This run uses the IHP SG13G2 PDK with a modified .lib file. The gates' delay, capacitance and power values were changed, so the results differ from those of the original IHP SG13G2. The other PDK files (.lef, .gds, wire RC) are unchanged.

File: config.mk
export PLATFORM = ihp-sg13g2
export DESIGN_NAME = rtc_timer
export DESIGN_NICKNAME = d
export VERILOG_FILES = /design/src/rtl/rtc_timer.sv
export SDC_FILE = /design/constraint.sdc
export NUM_CORES = 1
export LEC_CHECK = 0
export BUFFER_PORTS_ARGS = -buffer_cell sg13g2_buf_2
export CAP_MARGIN = 10
export CORE_ASPECT_RATIO = 2
export CORE_UTILIZATION = 55
export DETAILED_ROUTE_END_ITERATION = 16
export LIB_FILES = /design/modified/sg13g2_stdcell_typ_1p20V_25C.lib
export PLACE_DENSITY_LB_ADDON = 0.1
export SLEW_MARGIN = 15
export SYNTH_ARGS = -nofsm -noshare
export SYNTH_HDL_FRONTEND = slang
export SYNTH_SLANG_ARGS = --single-unit
File: constraint.sdc
create_clock -name mck -period 1.74 [get_ports mck]
set_input_delay 0.087 -clock mck [delete_from_list [all_inputs] [get_ports mck]]
set_output_delay 0.087 -clock mck [all_outputs]
set_load 0.005 [all_outputs]
File: src/rtl/rtc_timer.sv
// Real-time clock timer: mck divider -> tick -> second -> minute chain with
// sticky status, maskable interrupt, minute alarm and a byte-wide register port.
module rtc_timer #(
    parameter int unsigned TICK_DIV = 49152,
    parameter int unsigned TPS      = 200,
    parameter int unsigned MIN_W    = 21
) (
    input  logic       mck,
    input  logic       rin_n,
    input  logic       restim,
    input  logic       io_rd,
    input  logic       io_wr,
    input  logic [3:0] io_addr,
    input  logic [7:0] io_wdata,
    output logic [7:0] io_rdata,
    output logic       int_n,
    output logic       t_1s,
    output logic       t_5ms
);

    localparam int unsigned DIV_W = (TICK_DIV > 1) ? $clog2(TICK_DIV) : 1;
    localparam int unsigned T0_W  = (TPS > 1) ? $clog2(TPS) : 1;
    localparam int unsigned T1_W  = 6;
    localparam int unsigned EXT_W = 24;

    logic [DIV_W-1:0] div_q;
    logic [T0_W-1:0]  tim0_q;
    logic [T1_W-1:0]  tim1_q;
    logic [MIN_W-1:0] min_q;
    logic [T1_W-1:0]  tim1_sh_q;
    logic [MIN_W-1:0] min_sh_q;
    logic [3:0]       tsta_q;
    logic [3:0]       tmk_q;
    logic [MIN_W-1:0] alm_q;

    logic             tick_ev;
    logic             sec_ev;
    logic             min_ev;
    logic             alm_ev;
    logic [MIN_W-1:0] min_inc;
    logic [3:0]       tsta_set;
    logic [3:0]       tsta_ack;
    logic [EXT_W-1:0] alm_ext;
    logic [EXT_W-1:0] alm_nxt;
    logic [EXT_W-1:0] min_sh_ext;
    logic [7:0]       rd_mux;
    logic [T0_W:0]    tim0_x;

    // Event chain; restim suppresses every event at its source
    assign tick_ev = !restim && (div_q == DIV_W'(TICK_DIV - 1));
    assign sec_ev  = tick_ev && (tim0_q == T0_W'(TPS - 1));
    assign min_ev  = sec_ev && (tim1_q == T1_W'(59));
    assign min_inc = min_q + MIN_W'(1);
    assign alm_ev  = min_ev && (min_inc == alm_q);

    assign tim0_x = {1'b0, tim0_q};
    assign t_1s   = tim0_q[T0_W-1];
    assign t_5ms  = tim0_x[1];

    // Register-port decode: status set/ack, alarm byte merge, read mux
    always_comb begin
        tsta_set   = {alm_ev, min_ev, sec_ev, tick_ev};
        tsta_ack   = 4'h0;
        alm_ext    = EXT_W'(alm_q);
        alm_nxt    = alm_ext;
        min_sh_ext = EXT_W'(min_sh_q);
        rd_mux     = 8'h00;

        if (io_wr && (io_addr == 4'd6)) begin
            tsta_ack = io_wdata[3:0];
        end

        if (io_wr) begin
            case (io_addr)
                4'd7:    alm_nxt[7:0]   = io_wdata;
                4'd8:    alm_nxt[15:8]  = io_wdata;
                4'd9:    alm_nxt[23:16] = io_wdata;
                default: alm_nxt        = alm_ext;
            endcase
        end

        case (io_addr)
            4'd0:    rd_mux = 8'(tim0_q);
            4'd1:    rd_mux = 8'(tim1_sh_q);
            4'd2:    rd_mux = min_sh_ext[7:0];
            4'd3:    rd_mux = min_sh_ext[15:8];
            4'd4:    rd_mux = min_sh_ext[23:16];
            4'd5:    rd_mux = {4'h0, tsta_q};
            4'd7:    rd_mux = alm_ext[7:0];
            4'd8:    rd_mux = alm_ext[15:8];
            4'd9:    rd_mux = alm_ext[23:16];
            default: rd_mux = 8'h00;
        endcase
    end

    // Divider and time counters
    always_ff @(posedge mck or negedge rin_n) begin
        if (!rin_n) begin
            div_q  <= '0;
            tim0_q <= '0;
            tim1_q <= '0;
            min_q  <= '0;
        end else if (restim) begin
            div_q  <= '0;
            tim0_q <= '0;
            tim1_q <= '0;
            min_q  <= '0;
        end else begin
            div_q <= tick_ev ? '0 : div_q + DIV_W'(1);
            if (tick_ev) begin
                tim0_q <= sec_ev ? '0 : tim0_q + T0_W'(1);
            end
            if (sec_ev) begin
                tim1_q <= min_ev ? '0 : tim1_q + T1_W'(1);
            end
            if (min_ev) begin
                min_q <= min_inc;
            end
        end
    end

    // Shadow of TIM1/MIN, captured by a TIM0 read so multi-byte reads are coherent
    always_ff @(posedge mck or negedge rin_n) begin
        if (!rin_n) begin
            tim1_sh_q <= '0;
            min_sh_q  <= '0;
        end else if (restim) begin
            tim1_sh_q <= '0;
            min_sh_q  <= '0;
        end else if (io_rd && (io_addr == 4'd0)) begin
            tim1_sh_q <= tim1_q;
            min_sh_q  <= min_q;
        end
    end

    // Status, mask, alarm, read data and interrupt registers
    always_ff @(posedge mck or negedge rin_n) begin
        if (!rin_n) begin
            tsta_q   <= 4'h0;
            tmk_q    <= 4'h0;
            alm_q    <= '0;
            io_rdata <= 8'h00;
            int_n    <= 1'b1;
        end else begin
            tsta_q <= (tsta_q & ~tsta_ack) | tsta_set;
            alm_q  <= MIN_W'(alm_nxt);
            int_n  <= ~|(tsta_q & tmk_q);
            if (io_wr && (io_addr == 4'd5)) begin
                tmk_q <= io_wdata[3:0];
            end
            if (io_rd) begin
                io_rdata <= rd_mux;
            end
        end
    end

endmodule

File: ihp-sg13g2_excerpts/config.mk
# From ihp-sg13g2/config.mk (excerpt)
# A value set with ?= is a default, which the design's own settings replace.
export DONT_USE_CELLS += \
sg13g2_lgcp_1 \
sg13g2_sighold \
sg13g2_slgcp_1 \
sg13g2_dfrbp_2
export IO_PLACER_V ?= Metal2
export IO_PLACER_H ?= Metal3
export CORE_MARGIN ?= 17.5
export PLACE_DENSITY ?= 0.65
export MIN_ROUTING_LAYER    ?= Metal2
export MAX_ROUTING_LAYER    ?= Metal5
File: ihp-sg13g2_excerpts/tech.lef
# From ihp-sg13g2/lef/sg13g2_tech.lef (excerpt)
LAYER Metal1
  TYPE ROUTING ;
  DIRECTION HORIZONTAL ;
  PITCH 0.42 ;
  WIDTH 0.16 ;
END Metal1
LAYER Metal2
  TYPE ROUTING ;
  DIRECTION VERTICAL ;
  PITCH 0.48 ;
  WIDTH 0.20 ;
END Metal2
LAYER Metal3
  TYPE ROUTING ;
  DIRECTION HORIZONTAL ;
  PITCH 0.42 ;
  WIDTH 0.20 ;
END Metal3
LAYER Metal4
  TYPE ROUTING ;
  DIRECTION VERTICAL ;
  PITCH 0.48 ;
  WIDTH 0.20 ;
END Metal4
LAYER Metal5
  TYPE ROUTING ;
  DIRECTION HORIZONTAL ;
  PITCH 0.42 ;
  WIDTH 0.20 ;
END Metal5
# From ihp-sg13g2/lef/sg13g2_stdcell.lef (excerpt)
SITE CoreSite
  CLASS CORE ;
  SIZE 0.48 BY 3.78 ;
END CoreSite
File: ihp-sg13g2_excerpts/setRC.tcl
# From ihp-sg13g2/setRC.tcl (excerpt)
# kohm/um and pF/um, for estimates until the routed wires are extracted.
set_layer_rc -layer Metal2 -resistance 2.53519E-03 -capacitance 1.69121E-04
set_layer_rc -layer Metal3 -resistance 1.54329E-03 -capacitance 1.82832E-04
set_layer_rc -layer Metal4 -resistance 6.31424E-04 -capacitance 1.66454E-04
set_layer_rc -layer Metal5 -resistance 6.84051E-04 -capacitance 8.57431E-05
set_wire_rc -signal -resistance 2.07259E-03 -capacitance 1.73072E-04
set_wire_rc -clock -resistance 2.48603E-03 -capacitance 1.44812E-04
File: ihp-sg13g2_excerpts/modified/cells.lib
/* modified .lib (not the original values) */
/* Excerpt of the modified library that the flow read. It holds, for a selection of cell families,
   the type with the most instances after synthesis of the first run. Some cells of the worst setup
   path after synthesis of the first run are included. Some of that path's arcs have their delay
   table, with only the index points near the path's slews and loads. The other tables are samples,
   cut to their first index points. Other cells, attributes and tables are omitted. */
/* /design/modified/sg13g2_stdcell_typ_1p20V_25C.lib (modified) */
library (sg13g2_stdcell_typ_1p20V_25C) {
  delay_model : table_lookup;
  capacitive_load_unit (1,pf);
  leakage_power_unit : "1pW";
  time_unit : "1ns";
  voltage_unit : "1V";
  input_threshold_pct_fall : 50;
  input_threshold_pct_rise : 50;
  nom_voltage : 1.2;
  output_threshold_pct_fall : 50;
  output_threshold_pct_rise : 50;
  slew_lower_threshold_pct_fall : 20;
  slew_lower_threshold_pct_rise : 20;
  slew_upper_threshold_pct_fall : 80;
  slew_upper_threshold_pct_rise : 80;
  power_lut_template (POWER_7x7ds1) {
    variable_1 : input_transition_time;
    variable_2 : total_output_net_capacitance;
  }
  lu_table_template (TIMING_DELAY_7x7ds1) {
    variable_1 : input_net_transition;
    variable_2 : total_output_net_capacitance;
  }
  power_lut_template (passive_POWER_7x1ds1) {
    variable_1 : input_transition_time;
  }
  cell (sg13g2_a21oi_1) {
    area : 9.072;
    cell_leakage_power : 105.319;
    pin (Y) {
      direction : "output";
      function : "!((A1*A2)+B1)";
      timing () {
        related_pin : "A1";
        timing_sense : negative_unate;
        timing_type : combinational;
        cell_rise (TIMING_DELAY_7x7ds1) {
          index_1 ("0.0186, 0.0966, 0.174");
          index_2 ("0.001, 0.0234, 0.039");
          values ( \
            "0.0361209, 0.137601, 0.206927", \
            "0.0559388, 0.162595, 0.232247", \
            "0.0667872, 0.183608, 0.254146" \
          );
        }
      }
    }
    pin (A1) {
      direction : "input";
      capacitance : 0.00271253;
      rise_capacitance : 0.00268733;
      fall_capacitance : 0.00273773;
    }
    pin (A2) {
      direction : "input";
      capacitance : 0.00274454;
      rise_capacitance : 0.00278624;
      fall_capacitance : 0.00270284;
    }
    pin (B1) {
      direction : "input";
      capacitance : 0.00259046;
      rise_capacitance : 0.00265392;
      fall_capacitance : 0.00252701;
    }
  }
  cell (sg13g2_and2_1) {
    area : 9.072;
    cell_leakage_power : 81.1899;
    pin (X) {
      direction : "output";
      function : "(A*B)";
    }
    pin (A) {
      direction : "input";
      capacitance : 0.00188149;
      rise_capacitance : 0.00188283;
      fall_capacitance : 0.00188015;
    }
    pin (B) {
      direction : "input";
      capacitance : 0.00187673;
      rise_capacitance : 0.00191623;
      fall_capacitance : 0.00183723;
    }
  }
  cell (sg13g2_and4_1) {
    area : 14.5152;
    pin (X) {
      direction : "output";
      function : "(A*B*C*D)";
      timing () {
        related_pin : "D";
        timing_sense : positive_unate;
        timing_type : combinational;
        cell_rise (TIMING_DELAY_7x7ds1) {
          index_1 ("0.0966, 0.174");
          index_2 ("0.001, 0.0234");
          values ( \
            "0.142476, 0.213221", \
            "0.159925, 0.231559" \
          );
        }
      }
    }
    pin (A) {
      direction : "input";
      capacitance : 0.00175363;
      rise_capacitance : 0.00174374;
      fall_capacitance : 0.00176352;
    }
    pin (B) {
      direction : "input";
      capacitance : 0.00184688;
      rise_capacitance : 0.00187239;
      fall_capacitance : 0.00182137;
    }
    pin (C) {
      direction : "input";
      capacitance : 0.00184348;
      rise_capacitance : 0.00187588;
      fall_capacitance : 0.00181108;
    }
    pin (D) {
      direction : "input";
      capacitance : 0.00184937;
      rise_capacitance : 0.00188875;
      fall_capacitance : 0.00180998;
    }
  }
  cell (sg13g2_buf_1) {
    area : 7.2576;
    cell_leakage_power : 57.3648;
    pin (X) {
      direction : "output";
      function : "A";
    }
    pin (A) {
      direction : "input";
      capacitance : 0.00230866;
      rise_capacitance : 0.00233858;
      fall_capacitance : 0.00227873;
    }
  }
  cell (sg13g2_buf_2) {
    area : 9.072;
    pin (X) {
      direction : "output";
      function : "A";
      timing () {
        related_pin : "A";
        timing_sense : positive_unate;
        timing_type : combinational;
        cell_rise (TIMING_DELAY_7x7ds1) {
          index_1 ("0.0186, 0.0966");
          index_2 ("0.001, 0.0468, 0.078");
          values ( \
            "0.0454153, 0.102224, 0.137673", \
            "0.0757418, 0.133426, 0.168836" \
          );
        }
      }
    }
    pin (A) {
      direction : "input";
      capacitance : 0.00267165;
      rise_capacitance : 0.00271626;
      fall_capacitance : 0.00262703;
    }
  }
  cell (sg13g2_dfrbpq_1) {
    area : 48.9888;
    cell_leakage_power : 525.831;
    pin (Q) {
      direction : "output";
      function : "IQ";
      timing () {
        related_pin : "CLK";
        timing_sense : non_unate;
        timing_type : rising_edge;
        cell_rise (TIMING_DELAY_7x7ds1) {
          index_1 ("0.0186, 0.0966, 0.174");
          index_2 ("0.001, 0.0234, 0.039");
          values ( \
            "0.0984766, 0.13958, 0.166869", \
            "0.122146, 0.163612, 0.190974", \
            "0.138318, 0.179707, 0.207063" \
          );
        }
      }
    }
    pin (CLK) {
      direction : "input";
      capacitance : 0.00285277;
      rise_capacitance : 0.00305843;
      fall_capacitance : 0.00261283;
      internal_power () {
        rise_power (passive_POWER_7x1ds1) {
          index_1 ("0.0186, 0.0966, 0.174");
          values ( \
            "0.00684902, 0.00660951, 0.00662588" \
          );
        }
      }
    }
    pin (D) {
      direction : "input";
      capacitance : 0.00146221;
      rise_capacitance : 0.00145182;
      fall_capacitance : 0.00147261;
    }
    pin (RESET_B) {
      direction : "input";
      capacitance : 0.00523926;
      rise_capacitance : 0.00524949;
      fall_capacitance : 0.00523073;
    }
    ff (IQ,IQN) {
      clear : "RESET_B'";
      clocked_on : "CLK";
      next_state : "D";
    }
  }
  cell (sg13g2_inv_1) {
    area : 5.4432;
    cell_leakage_power : 30.8716;
    pin (Y) {
      direction : "output";
      function : "!(A)";
      timing () {
        related_pin : "A";
        timing_sense : negative_unate;
        timing_type : combinational;
        cell_rise (TIMING_DELAY_7x7ds1) {
          index_1 ("0.0186, 0.0966");
          index_2 ("0.001, 0.0234, 0.039");
          values ( \
            "0.0242663, 0.100178, 0.151202", \
            "0.0470034, 0.150307, 0.203364" \
          );
        }
      }
    }
    pin (A) {
      direction : "input";
      capacitance : 0.00243733;
      rise_capacitance : 0.00248132;
      fall_capacitance : 0.00239335;
    }
  }
  cell (sg13g2_mux2_1) {
    area : 18.144;
    cell_leakage_power : 169.974;
    pin (X) {
      direction : "output";
      function : "(!S*A0)+(S*A1)";
      timing () {
        related_pin : "A0";
        timing_sense : positive_unate;
        timing_type : combinational;
        cell_rise (TIMING_DELAY_7x7ds1) {
          index_1 ("0.0186, 0.0966, 0.174");
          index_2 ("0.001, 0.0234, 0.039");
          values ( \
            "0.0552114, 0.104564, 0.135585", \
            "0.0800298, 0.129615, 0.160704", \
            "0.0969185, 0.147128, 0.178316" \
          );
        }
      }
    }
    pin (A0) {
      direction : "input";
      capacitance : 0.00269713;
      rise_capacitance : 0.00273832;
      fall_capacitance : 0.00265594;
    }
    pin (A1) {
      direction : "input";
      capacitance : 0.00279807;
      rise_capacitance : 0.00283909;
      fall_capacitance : 0.00275705;
    }
    pin (S) {
      direction : "input";
      capacitance : 0.0048988;
      rise_capacitance : 0.00494369;
      fall_capacitance : 0.00485391;
    }
  }
  cell (sg13g2_nand2_1) {
    area : 7.2576;
    cell_leakage_power : 60.9342;
    pin (Y) {
      direction : "output";
      function : "!(A*B)";
      internal_power () {
        related_pin : "B";
        rise_power (POWER_7x7ds1) {
          index_1 ("0.0186, 0.0966, 0.174");
          index_2 ("0.001, 0.0234");
          values ( \
            "0.00174552, 0.00187754", \
            "0.00160901, 0.00175573", \
            "0.00171311, 0.00170054" \
          );
        }
      }
    }
    pin (A) {
      direction : "input";
      capacitance : 0.00279935;
      rise_capacitance : 0.00283981;
      fall_capacitance : 0.00275889;
    }
    pin (B) {
      direction : "input";
      capacitance : 0.00288878;
      rise_capacitance : 0.00300315;
      fall_capacitance : 0.00277439;
    }
  }
  cell (sg13g2_nand4_1) {
    area : 10.8864;
    pin (Y) {
      direction : "output";
      function : "!(A*B*C*D)";
      timing () {
        related_pin : "B";
        timing_sense : negative_unate;
        timing_type : combinational;
        cell_fall (TIMING_DELAY_7x7ds1) {
          index_1 ("0.0186, 0.0966");
          index_2 ("0.001, 0.0234");
          values ( \
            "0.0733599, 0.256674", \
            "0.100018, 0.289662" \
          );
        }
      }
    }
    pin (A) {
      direction : "input";
      capacitance : 0.0027849;
      rise_capacitance : 0.0028154;
      fall_capacitance : 0.00275439;
    }
    pin (B) {
      direction : "input";
      capacitance : 0.00292003;
      rise_capacitance : 0.00301377;
      fall_capacitance : 0.00282628;
    }
    pin (C) {
      direction : "input";
      capacitance : 0.0029382;
      rise_capacitance : 0.00304427;
      fall_capacitance : 0.00283213;
    }
    pin (D) {
      direction : "input";
      capacitance : 0.00290936;
      rise_capacitance : 0.00302763;
      fall_capacitance : 0.0027911;
    }
  }
  cell (sg13g2_nor2_1) {
    area : 7.2576;
    cell_leakage_power : 67.9973;
    pin (Y) {
      direction : "output";
      function : "!(A+B)";
      internal_power () {
        related_pin : "B";
        rise_power (POWER_7x7ds1) {
          index_1 ("0.0186, 0.0966");
          index_2 ("0.001, 0.0234");
          values ( \
            "0.00173909, 0.00206437", \
            "0.00167415, 0.00186717" \
          );
        }
      }
    }
    pin (A) {
      direction : "input";
      capacitance : 0.00231092;
      rise_capacitance : 0.00228926;
      fall_capacitance : 0.00233258;
    }
    pin (B) {
      direction : "input";
      capacitance : 0.00221849;
      rise_capacitance : 0.00227451;
      fall_capacitance : 0.00216246;
    }
  }
  cell (sg13g2_nor4_2) {
    area : 21.7728;
    pin (Y) {
      direction : "output";
      function : "!(A+B+C+D)";
      timing () {
        related_pin : "B";
        timing_sense : negative_unate;
        timing_type : combinational;
        cell_rise (TIMING_DELAY_7x7ds1) {
          index_1 ("0.0966, 0.174, 0.3294");
          index_2 ("0.001, 0.0468, 0.078");
          values ( \
            "0.112006, 0.346722, 0.503872", \
            "0.126041, 0.364771, 0.522254", \
            "0.14538, 0.398996, 0.557326" \
          );
        }
      }
    }
    pin (A) {
      direction : "input";
      capacitance : 0.00437675;
      rise_capacitance : 0.00432619;
      fall_capacitance : 0.0044273;
    }
    pin (B) {
      direction : "input";
      capacitance : 0.00434504;
      rise_capacitance : 0.00433186;
      fall_capacitance : 0.00435822;
    }
    pin (C) {
      direction : "input";
      capacitance : 0.00431077;
      rise_capacitance : 0.00433211;
      fall_capacitance : 0.00428942;
    }
    pin (D) {
      direction : "input";
      capacitance : 0.00420582;
      rise_capacitance : 0.0043462;
      fall_capacitance : 0.00406544;
    }
  }
  cell (sg13g2_o21ai_1) {
    area : 9.072;
    cell_leakage_power : 126.64;
    pin (Y) {
      direction : "output";
      function : "!((A1+A2)*B1)";
      timing () {
        related_pin : "A1";
        timing_sense : negative_unate;
        timing_type : combinational;
        cell_rise (TIMING_DELAY_7x7ds1) {
          index_1 ("0.0186, 0.0966, 0.174");
          index_2 ("0.001, 0.0234");
          values ( \
            "0.0554784, 0.18561", \
            "0.0791391, 0.212507", \
            "0.0945237, 0.235525" \
          );
        }
      }
    }
    pin (A1) {
      direction : "input";
      capacitance : 0.00273096;
      rise_capacitance : 0.00280599;
      fall_capacitance : 0.00265593;
    }
    pin (A2) {
      direction : "input";
      capacitance : 0.00270589;
      rise_capacitance : 0.00285731;
      fall_capacitance : 0.00255446;
    }
    pin (B1) {
      direction : "input";
      capacitance : 0.0025998;
      rise_capacitance : 0.00267269;
      fall_capacitance : 0.00252691;
    }
  }
  cell (sg13g2_or4_1) {
    area : 14.5152;
    cell_leakage_power : 70.7421;
    pin (X) {
      direction : "output";
      function : "(A+B+C+D)";
      timing () {
        related_pin : "A";
        timing_sense : positive_unate;
        timing_type : combinational;
        cell_rise (TIMING_DELAY_7x7ds1) {
          index_1 ("0.0186, 0.0966, 0.174");
          index_2 ("0.001, 0.0234");
          values ( \
            "0.05404, 0.109753", \
            "0.088504, 0.144094", \
            "0.112319, 0.168898" \
          );
        }
      }
    }
    pin (A) {
      direction : "input";
      capacitance : 0.00191501;
      rise_capacitance : 0.00192475;
      fall_capacitance : 0.00190526;
    }
    pin (B) {
      direction : "input";
      capacitance : 0.00184789;
      rise_capacitance : 0.00187387;
      fall_capacitance : 0.00182192;
    }
    pin (C) {
      direction : "input";
      capacitance : 0.00182365;
      rise_capacitance : 0.00186137;
      fall_capacitance : 0.00178593;
    }
    pin (D) {
      direction : "input";
      capacitance : 0.00176289;
      rise_capacitance : 0.00184006;
      fall_capacitance : 0.00168573;
    }
  }
  cell (sg13g2_xnor2_1) {
    area : 14.5152;
    cell_leakage_power : 111.017;
    pin (Y) {
      direction : "output";
      function : "!(A^B)";
      timing () {
        related_pin : "A";
        timing_sense : non_unate;
        timing_type : combinational;
        cell_rise (TIMING_DELAY_7x7ds1) {
          index_1 ("0.0186, 0.0966");
          index_2 ("0.001, 0.0234, 0.039");
          values ( \
            "0.0337256, 0.115577, 0.171335", \
            "0.0508014, 0.135521, 0.191505" \
          );
        }
      }
    }
    pin (A) {
      direction : "input";
      capacitance : 0.00584666;
      rise_capacitance : 0.00588118;
      fall_capacitance : 0.00581214;
    }
    pin (B) {
      direction : "input";
      capacitance : 0.00529184;
      rise_capacitance : 0.00531399;
      fall_capacitance : 0.00526969;
    }
  }
}
(results with the modified .lib)
== Yosys cells after proc, flatten, opt, wreduce, memory -nomap -nowiden ==
Index checks and enable logic that the tools add are counted.
Widths: inputs -> output; s select.

* Flip-flop bits (word level): 116
* Logic and storage cells: 68
* Bits in latches: 0
* Memories kept: 0
* Memory bits (read-only): 0
* RAM bits: 0
* Input port bits: 17

* $mul: 0
* Reduce and logical (&&, ||, !) cells: 18
* Shifts and indexed selects: 0
* Bitwise gates (word level): 4
* Order comparisons: 0
* Divide/modulo/power cells: 0
* Equal/unequal tests: 13
* Multiplexer cells: 16
* Add/sub/neg operators: 4

{| class="wikitable"
|+ Operators by type and width
! operator !! number
|-
| $mux 21 || 4
|-
| $pmux 8 s9 || 1
|-
| $mux 16 || 2
|-
| $mux 6 || 5
|-
| $mux 8 || 3
|-
| $add 21x1->21 const B || 1
|-
| $eq 21x21->1 || 1
|-
| $add 16x1->16 const B || 1
|-
| $eq 16x16->1 const B || 1
|-
| $eq 4x3->1 const B || 4
|-
| $add 8x1->8 const B || 1
|-
| $and 4x4->4 || 2
|-
| $eq 4x2->1 const B || 2
|-
| $eq 4x4->1 const B || 2
|-
| $eq 8x8->1 const B || 1
|-
| $reduce_bool 2->1 || 4
|-
| $logic_and 1x1->1 || 7
|-
| $add 6x1->6 const B || 1
|-
| $eq 6x6->1 const B || 1
|-
| $reduce_and 2->1 || 3
|-
| $eq 4x1->1 const B || 1
|-
| $logic_not 4->1 || 1
|-
| $mux 4 || 1
|-
| $not 4->4 || 1
|-
| other kinds (3) || 4
|}

== Logic depth before layout (Yosys ltp) ==
Gate-level depths: netlist of the first run.

* Depth after elaboration: 7
* Gate-level depth with buffers: 10
* Mapped depth without buffers: 7

== Least setup slack after synthesis of the first run ==
Ideal clock, no wire load.

* Path kind: register -> register
* From: register div_q[0]
* To: register min_q[20]
* Data arrival time: 1,111 ps
* Library setup time: 78 ps
* Path buffers: 2
* Slack: 551 ps
* Cell stages (with the launch flop): 10
* Required time: 1,662 ps
* Cell sequence: dfrbpq_1 nand4_1 buf_4 nor4_2 and4_1 buf_2 nand4_1 nor4_2 nand2_2 o21ai_1

* Longest elaborated chain between the ends: 5

{| class="wikitable"
|+ RTL lines
! element !! RTL line !! source
|-
| start: declaration || 26 || <nowiki>logic [DIV_W-1:0] div_q;</nowiki>
|-
| start signal: assignment || 109 || <nowiki>div_q <= tick_ev ? '0 : div_q + DIV_W'(1);</nowiki>
|-
| $eq 16x16->1 || 50 || <nowiki>assign tick_ev = !restim && (div_q == DIV_W'(TICK_DIV - 1));</nowiki>
|-
| $logic_and 1x1->1 || 50 ||
|-
| $logic_and 1x1->1 || 51 || <nowiki>assign sec_ev = tick_ev && (tim0_q == T0_W'(TPS - 1));</nowiki>
|-
| $logic_and 1x1->1 || 52 || <nowiki>assign min_ev = sec_ev && (tim1_q == T1_W'(59));</nowiki>
|-
| $reduce_bool 2->1 (no line) || -- ||
|-
| end signal: assignment || 117 || <nowiki>min_q <= min_inc;</nowiki>
|-
| end: declaration || 29 || <nowiki>logic [MIN_W-1:0] min_q;</nowiki>
|}

No other way between the ends.
A chain may end at the register's enable or synchronous reset.

== Final worst setup path of the first run ==
* From: register min_q[1]
* To: register tsta_q[3]

* Longest elaborated chain between the ends: 4

{| class="wikitable"
|+ RTL lines
! element !! RTL line !! source
|-
| $add 21x1->21 || 53 || <nowiki>assign min_inc = min_q + MIN_W'(1);</nowiki>
|-
| $eq 21x21->1 || 54 || <nowiki>assign alm_ev = min_ev && (min_inc == alm_q);</nowiki>
|-
| $logic_and 1x1->1 || 54 ||
|-
| $or 4x4->4 || 145 || <nowiki>tsta_q <= (tsta_q & ~tsta_ack) | tsta_set;</nowiki>
|-
| end signal: assignment || 145 ||
|-
| end: declaration || 32 || <nowiki>logic [3:0] tsta_q;</nowiki>
|}

No other way between the ends.

== The excerpt's cells in the synthesized netlist of the first run ==
{| class="wikitable"
|+ Cells by type
! library cell !! number !! area of all instances (um^2)
|-
| dfrbpq_1 || 116 || 5,682.7
|-
| nand2_1 || 95 || 689.5
|-
| nor2_1 || 77 || 558.8
|-
| a21oi_1 || 55 || 499.0
|-
| buf_1 || 49 || 355.6
|-
| xnor2_1 || 34 || 493.5
|-
| o21ai_1 || 31 || 281.2
|-
| inv_1 || 30 || 163.3
|-
| mux2_1 || 29 || 526.2
|-
| nand4_1 || 13 || 141.5
|-
| and2_1 || 11 || 99.8
|-
| or4_1 || 8 || 116.1
|-
| buf_2 || 7 || 63.5
|-
| and4_1 || 5 || 72.6
|-
| nor4_2 || 3 || 65.3
|-
| other types (18) || 155 || 1,759.2
|-
| total || 718 || 11,567.9
|}

== Worst setup path after synthesis of the first run, arc by arc ==
Ideal clock, no wire load.

* Path kind: register -> register
* Clock arrival at the launching flip-flop: 0.0000 ns

{| class="wikitable"
|+ Arc by arc
! library cell !! pins !! transitions !! slew at the input (ns) !! fanout !! load capacitance (pF) !! cell delay (ns) !! output arrival (ns)
|-
| dfrbpq_1 || CLK to Q || rise to rise || 0.0000 || 5 || 0.0166 || 0.1215 || 0.1215
|-
| nand4_1 || B to Y || rise to fall || 0.0486 || 1 || 0.0036 || 0.1053 || 0.2268
|-
| buf_4 || A to X || fall to fall || 0.0839 || 7 || 0.0203 || 0.0869 || 0.3137
|-
| nor4_2 || D to Y || fall to rise || 0.0263 || 3 || 0.0102 || 0.1026 || 0.4164
|-
| and4_1 || D to X || rise to rise || 0.1263 || 1 || 0.0027 || 0.1546 || 0.5710
|-
| buf_2 || A to X || rise to rise || 0.0326 || 3 || 0.0113 || 0.0637 || 0.6347
|-
| nand4_1 || D to Y || rise to fall || 0.0288 || 5 || 0.0140 || 0.1960 || 0.8307
|-
| nor4_2 || B to Y || fall to rise || 0.1939 || 1 || 0.0055 || 0.1522 || 0.9829
|-
| nand2_2 || A to Y || rise to fall || 0.1020 || 2 || 0.0052 || 0.0626 || 1.0455
|-
| o21ai_1 || A1 to Y || fall to rise || 0.0445 || 1 || 0.0014 || 0.0660 || 1.1115
|}

* Data arrival time: 1.1115 ns
* Required time: 1.6620 ns
* Slack: 0.5505 ns

(results with the modified .lib)
==> results of run 1 <==
final timing paths:
| check | start | slack [ps] | to |
|---|---|---|---|
| setup / recovery | min_q[1]$_DFFE_PN0P_ | 180 | tsta_q[3]$_DFF_PN0_ |
| hold / removal | io_rd | 40 | io_rdata[1]$_DFFE_PN0P_ |
| setup reg to reg | min_q[1]$_DFFE_PN0P_ | 180 | tsta_q[3]$_DFF_PN0_ |
| hold reg to reg | io_rdata[4]$_DFFE_PN0P_ | 190 | io_rdata[4]$_DFFE_PN0P_ |
| max in group asynchronous | rin_n | 890 | alm_q[0]$_DFFE_PN0P_ |
| min in group asynchronous | rin_n | 250 | tim0_q[6]$_DFFE_PN0P_ |
power by group through the flow:
stage / Sequential [uW] / Combinational [uW] / Clock (uW)
2_1_floorplan: 2450 / 223 / 0
4_1_cts: 2520 / 383 / 3090
6_report: 2510 / 383 / 3080
3_3_place_gp: 2520 / 358 / 0
5_1_grt: 2530 / 430 / 3230
3_5_place_dp: 2530 / 370 / 0
cells by family after synthesis:
family | after synthesis | synth area share (%)
buffers and inverters | 88 | 5.36
AO/OA/AOI/OAI | 114 | 9.62
multiplexers | 31 | 5.21
flip-flops | 116 | 49.1
AND/OR/NAND/NOR | 315 | 23.9
XOR/XNOR | 54 | 6.78
cell type report:
cell class | count | area (um2) | area share (%)
inverter | 30 | 163 | 1.20
clock buffer | 61 | 1610 | 11.9
multi-input combinational | 514 | 5270 | 38.8
timing repair buffer | 96 | 833 | 6.14
sequential | 116 | 5680 | 41.9
worst max-delay path, delay by kind of cell, from the launching register on:
kind | cells | cell delay, ps
AO/OA/AOI/OAI | 1 | 100
XOR/XNOR | 1 | 60
flip-flops | 1 | 180
AND/OR/NAND/NOR | 5 | 1130
stage by stage:
stage	hold WS (ps)	setup slack, ps	instance area, um2
after global routing	27.8	22.7	13600
after floorplan	148	551	11600
after CTS	19.3	209	13600
after global placement	184	263	11800
final	36.8	181	13600
after detailed placement	188	244	11800
registers in the layout, indices dropped and copies added (netlist names):
register   flops
tim0_q         8
tsta_q         4
min_q         21
min_sh_q      21
tim1_q         6
tmk_q          4
int_n          1
tim1_sh_q      6
alm_q         21
div_q         16
io_rdata       8
routing by layer:
layer / track usage, % / routed length (um) / vias up
Metal5: 0 / 57 / -
Metal4: 1.55 / 2600 / 7
Metal3: 12.6 / 8620 / 329
Metal2: 31.8 / 14100 / 2692
Metal1: - / - / 2723
synthesized netlist by cell type (all sizes together) (13+ instances only):
cell,count
nor2,77
nand2,96
inv,30
nor2b,14
a22oi,19
nor3,19
nand4,13
a21oi,55
nand3,22
buf,58
o21ai,31
xor2,20
xnor2,34
nor4,16
mux2,29
nand2b,14
dfrbpq,116
==> out/results.ini, run 1 <==
[outcome]
status=finished, violations left
violations=fanout limit

[synthesis]
synth_top_area_share_pct=49.1
syn_inst=718
syn_nets=735
syn_area_per_cell_um2=16.1
yosys.area.top_type=dfrbpq_1
ys_ff_latch=116
yosysSeqAreaShare_pct=49.1
ys_types=33
synth_area_leaders=dfrbpq_1, nand2_1, nor2_1
syn_area_um2=11600
ys.flop_type=dfrbpq_1
yosysWarnings=1

[worst_setup_path]
worst_ep_required_time_ps=1950
end_kind=flip-flop
cp_max_fo=8
slowest_stage=nand3_1
reg2reg_depth=7
crit_arrival_ps=1770
startpoint_type=flip-flop
crit_chain=nand3_1, nor3_2, and4_1, xnor2_1, nor4_1, nand4_1, o21ai_1
worstSetupPathType=flip-flop to flip-flop
max_stage_delay_ps=310

[clocking]
postCtsSetupRepairBufs=0
cts.sinks=116
clk_path_buf_depth=3
numCtsBuffers=49
ctsHoldBuffers=9
cts_resized=0
cts.root.buffer_cell=buf_8
clkLatencyLatePin_ps=290
h-tree-depth=5
cts_tree=done
clkSlewWorstSetupHoldPaths_ps=20

[detailed_routing]
remaining_drc_errors=0
drtPass1Iterations=5
avgViaCountPerCell=7.04
vias=5751
drt-initial-drc-count=475
wl_um=25300
drtAntennaViolNets=0
wl_per_cell_um=31.0

[pwr]
p_sw_uw=1480
power.internal_uw=4500
p_leak_uw=0.470
power_uw=5980
pwr-share-seq_pct=42.1
power_density_nw_per_um2=441
comb_power_share_pct=6.4
p_clk_share_pct=51.5
ir_drop_mv=4.66
netSwitchingFraction_pct=24.7

[die]
fp.dieH_um=240
core-area_um2=20500
die_area_um2=33000
initial_utilization_pct=56.5
dieWidth_um=138
io_pins=28
n_tap_cell=0
rows=53

[final_layout]
nFillCells=995
drive_gt1_share_pct=11.8
final_common_cell=dfrbpq_1
instances_no_fill=817
n_antenna_cell=0
fin_util_pct=66.2
final_nets=824
layout_common_cells=dfrbpq_1, nand2_1, nor2_1
area_growth_pct=17.2

[timing]
slew_viol_final=0
min_period_ps=1560
fin_crit_sh_pct=89.6
finClkSkew_ps=9.39
worstMarginPinSlew_ps=347
drv_fanout=1
setup_tns_ps=0
max_slew_margin_pct=86.2
hold_viol=0
setup_viol=0
rsz0062_at_grt=no
clock.fmax_mhz=642

[placed_design]
numPortBuffers=27
hpwl_um=19500
place_congestion=0.512
dp_cells=747

[global_routing]
grt_pass1_wl_um=39400
grt_max_degree=17
grt_usage_pct=10.8
antenna_found_initial=0
grt_overflow=0
grt_pass1_vias=5545

[min_path]
hold_path.class=input pin to flip-flop
min_path_cells=4

[flow_run]
maxCapViolations=0

Note: power is estimated with default switching activity, not from simulation.
==> inputs of run 2 (changes only) <==
--- a/config.mk
+++ b/config.mk
@@ -11,7 +11,7 @@
 export CORE_UTILIZATION = 55
 export DETAILED_ROUTE_END_ITERATION = 16
 export LIB_FILES = /design/modified/sg13g2_stdcell_typ_1p20V_25C.lib
-export PLACE_DENSITY_LB_ADDON = 0.1
+export PLACE_DENSITY = 0.87
 export SLEW_MARGIN = 15
 export SYNTH_ARGS = -nofsm -noshare
 export SYNTH_HDL_FRONTEND = slang
==> constraint.sdc (replaced) <==
create_clock -name mck -period 1.9 [get_ports mck]
set_input_delay 0.095 -clock mck [delete_from_list [all_inputs] [get_ports mck]]
set_output_delay 0.095 -clock mck [all_outputs]
set_load 0.005 [all_outputs]
(results with the modified .lib)
==> run 2 against run 1 <==
Effect of this change: the run still ends with fanout limit unresolved; routed wire length is 6.4% higher; worst hold slack worse by 15 ps; combinational power is 5% lower; critical path type unchanged; highest routed layer unchanged; global-route usage grew 0.45 points; sequential share of layout area about the same; sequential power decreased by 8.0%; cell area about the same; via count rose by 5.4%.
==> out/results.ini, run 2 (same netlist as run 1, synthesis figures left out) <==
[detailed_routing]
dr_wl_metal3_um=8150  ; -5.5%
drt-initial-drc-count=833  ; +75%
wl_per_cell_um=33.0  ; +6.4%
remaining_drc_errors=0  ; unchanged
vias=6063  ; +5.4%
wl_metal4_um=4870  ; +87%
wl_um=27000  ; +6.4%
avgViaCountPerCell=7.42  ; +5.4%
drtPass1Iterations=5  ; unchanged
routedLengthmetal2_um=13800  ; -1.7%
drtAntennaViolNets=0  ; unchanged

[worst_setup_path]
cp_max_fo=7  ; -1
reg2reg_depth=8  ; +1
r2r_setup_slack_ps=230  ; +50 ps
cp-endpoint=min_q[14]$_DFFE_PN0P_
worst_ep_required_time_ps=2100  ; +150 ps
crit_arrival_ps=1880  ; +110 ps
startpoint_type=flip-flop
worstReg2RegEnd=min_q[14]$_DFFE_PN0P_
crit_start=div_q[0]$_DFF_PN0_
r2r_start=div_q[0]$_DFF_PN0_
end_kind=flip-flop
worstSetupPathType=flip-flop to flip-flop

[final_layout]
final_common_cell=dfrbpq_1
final_nets=824  ; unchanged
largestRegisters=alm_q (21), min_q (21), min_sh_q (21)
drive_gt1_share_pct=11.6  ; -0.12 points
layout_common_cells=dfrbpq_1, nand2_1, nor2_1
n_antenna_cell=0  ; unchanged
area_growth_pct=17.3  ; about the same
instances_no_fill=817  ; unchanged
nFillCells=905  ; -9.0%

[die]
rows=53  ; unchanged
core-area_um2=20500  ; unchanged
n_tap_cell=0  ; unchanged
dieWidth_um=138  ; unchanged
initial_utilization_pct=56.5  ; unchanged
io_pins=28  ; unchanged
die_area_um2=33000  ; unchanged
fp.dieH_um=240  ; unchanged

[timing]
fin_ws_ps=228  ; +46.6 ps
rsz0062_at_grt=no
hold_viol=0  ; unchanged
max_slew_margin_pct=79.9  ; -6.2 points
setup_tns_ps=0  ; unchanged
clock.fmax_mhz=598  ; -6.8%
drv_fanout=1  ; unchanged
finClkSkew_ps=7.64  ; -1.75 ps
worstMarginPinSlew_ps=504  ; +156 ps
fin_crit_sh_pct=88.0  ; -1.6 points
min_period_ps=1670  ; +113 ps
setup_viol=0  ; unchanged
slew_viol_final=0  ; unchanged

[outcome]
status=finished, violations left
violations=fanout limit

[pwr]
p_leak_uw=0.485  ; +3.2%
power_uw=5480  ; -8.3%
power_density_nw_per_um2=404  ; -8.4%
ir_drop_mv=5.71  ; +23%

[clocking]
clkSlewWorstSetupHoldPaths_ps=20  ; about the same
clk_path_buf_depth=3  ; unchanged
h-tree-depth=5  ; unchanged
cts.sinks=116  ; unchanged
cts.root.buffer_cell=buf_8
clkLatencyLatePin_ps=290  ; about the same
numCtsBuffers=49  ; unchanged
postCtsSetupRepairBufs=0  ; unchanged
cts_tree=done

[global_routing]
antenna_found_initial=0  ; unchanged
grt_usage_pct=11.3  ; +0.45 points
grt_max_degree=17  ; unchanged
grt_overflow=0  ; unchanged
grt_pass1_vias=5655  ; +2.0%
grt_pass1_wl_um=41000  ; +4.3%

[placed_design]
numPortBuffers=27  ; unchanged
dp_cells=746  ; -0.13%
place_congestion=0.547  ; +6.9%
dp_slack_ps=224  ; -20.2 ps
hpwl_um=20000  ; +2.7%

[flow_run]
maxCapViolations=0  ; unchanged

[min_path]
hold_path.class=input pin to flip-flop

run 2: repair_timing:
item                                   CTS  global route
gates resized for setup                  0             1
hold buffers                            10             0
setup endpoints to repair                0             3
endpoints found under the hold margin   31             0
run 2: how the worst min path moves through the flow:
| stage | from | to | slack, ps | cells past startpoint |
|---|---|---|---|---|
| CTS | restim | min_q[19]$_DFFE_PN0P_ | 2 | 4 |
| floorplan | rin_n | alm_q[0]$_DFFE_PN0P_ | 160 | 0 |
| global route | restim | min_q[19]$_DFFE_PN0P_ | 30 | 4 |
| detailed placement | io_rdata[3]$_DFFE_PN0P_ | io_rdata[3]$_DFFE_PN0P_ | 190 | 2 |
| finish | restim | min_q[19]$_DFFE_PN0P_ | 20 | 4 |
| global placement | div_q[0]$_DFF_PN0_ | div_q[0]$_DFF_PN0_ | 180 | 1 |
run 2: power breakdown:
part           total, uW  switching [uW]  internal (uW)
Combinational        364             218            147
Clock               2800            1010           1800
Sequential          2310             136           2180
run 2: final cells by class:
cell class / count / area [um2] / area share, %
Inverter: 30 / 163 / 1.20
Clock buffer: 61 / 1610 / 11.9
Sequential cell: 116 / 5680 / 41.9
Timing Repair Buffer: 96 / 838 / 6.18
Multi-Input combinational cell: 514 / 5270 / 38.9
run 2: stage by stage:
step / hold WS [ps] / util [%] / instance area, um2
after floorplan: 156 / - / 11600
after global placement: 184 / 57.5 / 11800
after detailed placement: 188 / 57.5 / 11800
after CTS: 1.97 / 66.2 / 13600
after global routing: 34.5 / 66.3 / 13600
final: 21.5 / 66.3 / 13600
run 2: layer usage:
metal / part of all wire (%) / GRT usage, % / vias to the layer above
Metal1: - / - / 2721
Metal2: 51 / 32.2 / 2810
Metal3: 30 / 11.6 / 504
Metal4: 18 / 4.61 / 28
Metal5: 0.45 / 0 / -
run 2: worst max-delay path, cell delays in order (launching register included):
cell	delay (ps)
dfrbpq_1	140
nand4_1	260
nor4_2	180
nand4_1	330
nor3_2	200
buf_1	170
nand2_1	140
or3_1	130
a21oi_1	60
==> inputs of run 3 (changes only) <==
--- a/config.mk
+++ b/config.mk
@@ -8,10 +8,10 @@
 export BUFFER_PORTS_ARGS = -buffer_cell sg13g2_buf_2
 export CAP_MARGIN = 10
 export CORE_ASPECT_RATIO = 2
-export CORE_UTILIZATION = 55
+export CORE_UTILIZATION = 66
 export DETAILED_ROUTE_END_ITERATION = 16
 export LIB_FILES = /design/modified/sg13g2_stdcell_typ_1p20V_25C.lib
-export PLACE_DENSITY = 0.87
+export PLACE_DENSITY = 0.95
 export SLEW_MARGIN = 15
 export SYNTH_ARGS = -nofsm -noshare
 export SYNTH_HDL_FRONTEND = slang
(results with the modified .lib)
==> run 3 against run 2 <==
Effect of this change: critical endpoint is now min_q[18]$_DFFE_PN0P_; cell area rose by 0.23%; highest routed layer unchanged; global-route usage rose by 3.2 points; clock power rose by 1%; sequential cell count did not move; via count rose by 5.6%; largest cell class unchanged; power rose by 0.57%; sequential share of layout area fell by 0.095 points; critical path depth rose by 3; critical path type unchanged; the flow still finishes with violations (fanout limit); combinational power rose by 1%.
==> out/results.ini, run 3 (same netlist as run 1, synthesis figures left out) <==
[timing]
rsz0062_at_grt=no
setup_tns_ps=0  ; unchanged
slew_viol_final=0  ; unchanged
clock.fmax_mhz=605  ; +1.2%
fin_ws_ps=248  ; +19.9 ps
drv_fanout=1  ; unchanged
hold_viol=0  ; unchanged
worstMarginPinSlew_ps=616  ; +112 ps
min_period_ps=1650  ; -19.9 ps
setup_viol=0  ; unchanged
finClkSkew_ps=11.0  ; +3.33 ps
max_slew_margin_pct=75.5  ; -4.5 points
fin_crit_sh_pct=87.0  ; -1.0 points
fin_hold_ws_ps=40.1  ; +18.7 ps

[detailed_routing]
drt-initial-drc-count=708  ; -15%
wl_per_cell_um=35.7  ; +8.3%
drtPass1Iterations=5  ; unchanged
vias=6402  ; +5.6%
wl_um=29400  ; +8.9%
remaining_drc_errors=0  ; unchanged
avgViaCountPerCell=7.79  ; +4.9%
drtAntennaViolNets=0  ; unchanged

[global_routing]
top_usage_layer=Metal2
grt_pass1_vias=5851  ; +3.5%
grt_usage_pct=14.5  ; +3.2 points
grt_util_metal4_pct=6.20  ; +1.6 points
metal2_usage_pct=39.8  ; +7.6 points
grt_overflow=0  ; unchanged
gr-usage-metal3_pct=15.3  ; +3.6 points
antenna_found_initial=0  ; unchanged
grt_max_degree=17  ; unchanged
grt_pass1_wl_um=44200  ; +7.6%

[final_layout]
design_area_um2=13600  ; +0.23%
layout_common_cells=dfrbpq_1, nand2_1, nor2_1
largestRegisters=alm_q (21), min_q (21), min_sh_q (21)
final_nets=829  ; +0.61%
instances_no_fill=822  ; +0.61%
area_growth_pct=17.6
nFillCells=582  ; -36%
seq_area_um2=5680  ; unchanged
final_common_cell=dfrbpq_1
multi_input_area_um2=5270  ; -0.14%
drive_gt1_share_pct=11.6  ; -0.071 points
n_antenna_cell=0  ; unchanged

[worst_setup_path]
worstSetupPathType=flip-flop to flip-flop
startpoint_type=flip-flop
worst_ep_required_time_ps=2120  ; +20 ps
crit_arrival_ps=1870  ; about the same
end_kind=flip-flop
cp_max_fo=5  ; -2

[outcome]
violations=fanout limit
status=finished, violations left

[pwr]
p_leak_uw=0.298  ; -39%
ir_drop_mv=3.63  ; -37%
power_density_nw_per_um2=405  ; +0.35%

[clocking]
clkLatencyLatePin_ps=290  ; about the same
numCtsBuffers=49  ; unchanged
cts.sinks=116  ; unchanged
cts_tree=done
h-tree-depth=5  ; unchanged
cts.root.buffer_cell=buf_8
clk_path_buf_depth=3  ; unchanged
clkSlewWorstSetupHoldPaths_ps=20  ; about the same

[die]
fp.dieH_um=222  ; -7.4%
initial_utilization_pct=67.1  ; +11 points
die_area_um2=28600  ; -13%
n_tap_cell=0  ; unchanged
dieWidth_um=129  ; -6.5%
core-area_um2=17200  ; -16%
rows=49  ; -7.5%
io_pins=28  ; unchanged

[placed_design]
dp_cells=747  ; +0.13%
place_congestion=0.552  ; +0.91%
numPortBuffers=27  ; unchanged
dp_slack_ps=259  ; +35.2 ps
hpwl_um=19000  ; -5.2%
placed_area_um2=11800  ; about the same

[flow_run]
maxCapViolations=0  ; unchanged

[min_path]
hold_path.class=input pin to flip-flop

-- run 3: area by class of cell --
type | instances | share of cell area (%)
clock buffers | 61 | 11.9
inverters | 30 | 1.20
multi-input cells | 514 | 38.7
flip-flops and latches | 116 | 41.8
repair buffers | 101 | 6.44
-- run 3: worst paths after layout --
path | startpoint | end | slack, ps | depth (start not counted)
max in group asynchronous | rin_n | tsta_q[0]$_DFF_PN0_ | 1010 | 5
hold / removal | io_rd | io_rdata[2]$_DFFE_PN0P_ | 40 | 4
hold reg to reg | io_rdata[4]$_DFFE_PN0P_ | io_rdata[4]$_DFFE_PN0P_ | 190 | 2
setup reg to reg | div_q[1]$_DFF_PN0_ | min_q[18]$_DFFE_PN0P_ | 250 | 11
setup / recovery | div_q[1]$_DFF_PN0_ | min_q[18]$_DFFE_PN0P_ | 250 | 11
min in group asynchronous | rin_n | tim1_sh_q[3]$_DFFE_PN0P_ | 290 | 2
-- run 3: per-layer routing --
metal   up-vias  wire, um
Metal4       27      6170
Metal1     2736         -
Metal3      692      9180
Metal2     2947     13900
Metal5        -       151
-- run 3: per-stage QoR --
step / total power (uW) / util [%]
2_1_floorplan: 2450 / -
5_1_grt: 5680 / 78.9
4_1_cts: 5490 / 78.7
6_report: 5510 / 78.9
3_5_place_dp: 2640 / 68.4
3_3_place_gp: 2620 / 68.4
-- run 3: what timing repair did --
item                                    CTS  global route
endpoints found under the hold margin    30             0
gates resized for setup                   0             0
hold buffers                             10             0
setup buffers                             0             4
endpoints found under the setup margin    0             8
-- run 3: worst max-delay path: stages, from the launching register on --
cell      delay (ps)
dfrbpq_1         130
nand4_1          120
buf_2            100
buf_1             60
nor4_1           240
nand3_1          260
nor3_1           140
buf_1            130
buf_1            140
nor2_1            80
o21ai_1          120
o21ai_1           60
-- run 3: power by group --
group | internal [uW] | switching (uW)
Combinational | 147 | 222
Clock | 1800 | 1040
Sequential | 2180 | 129
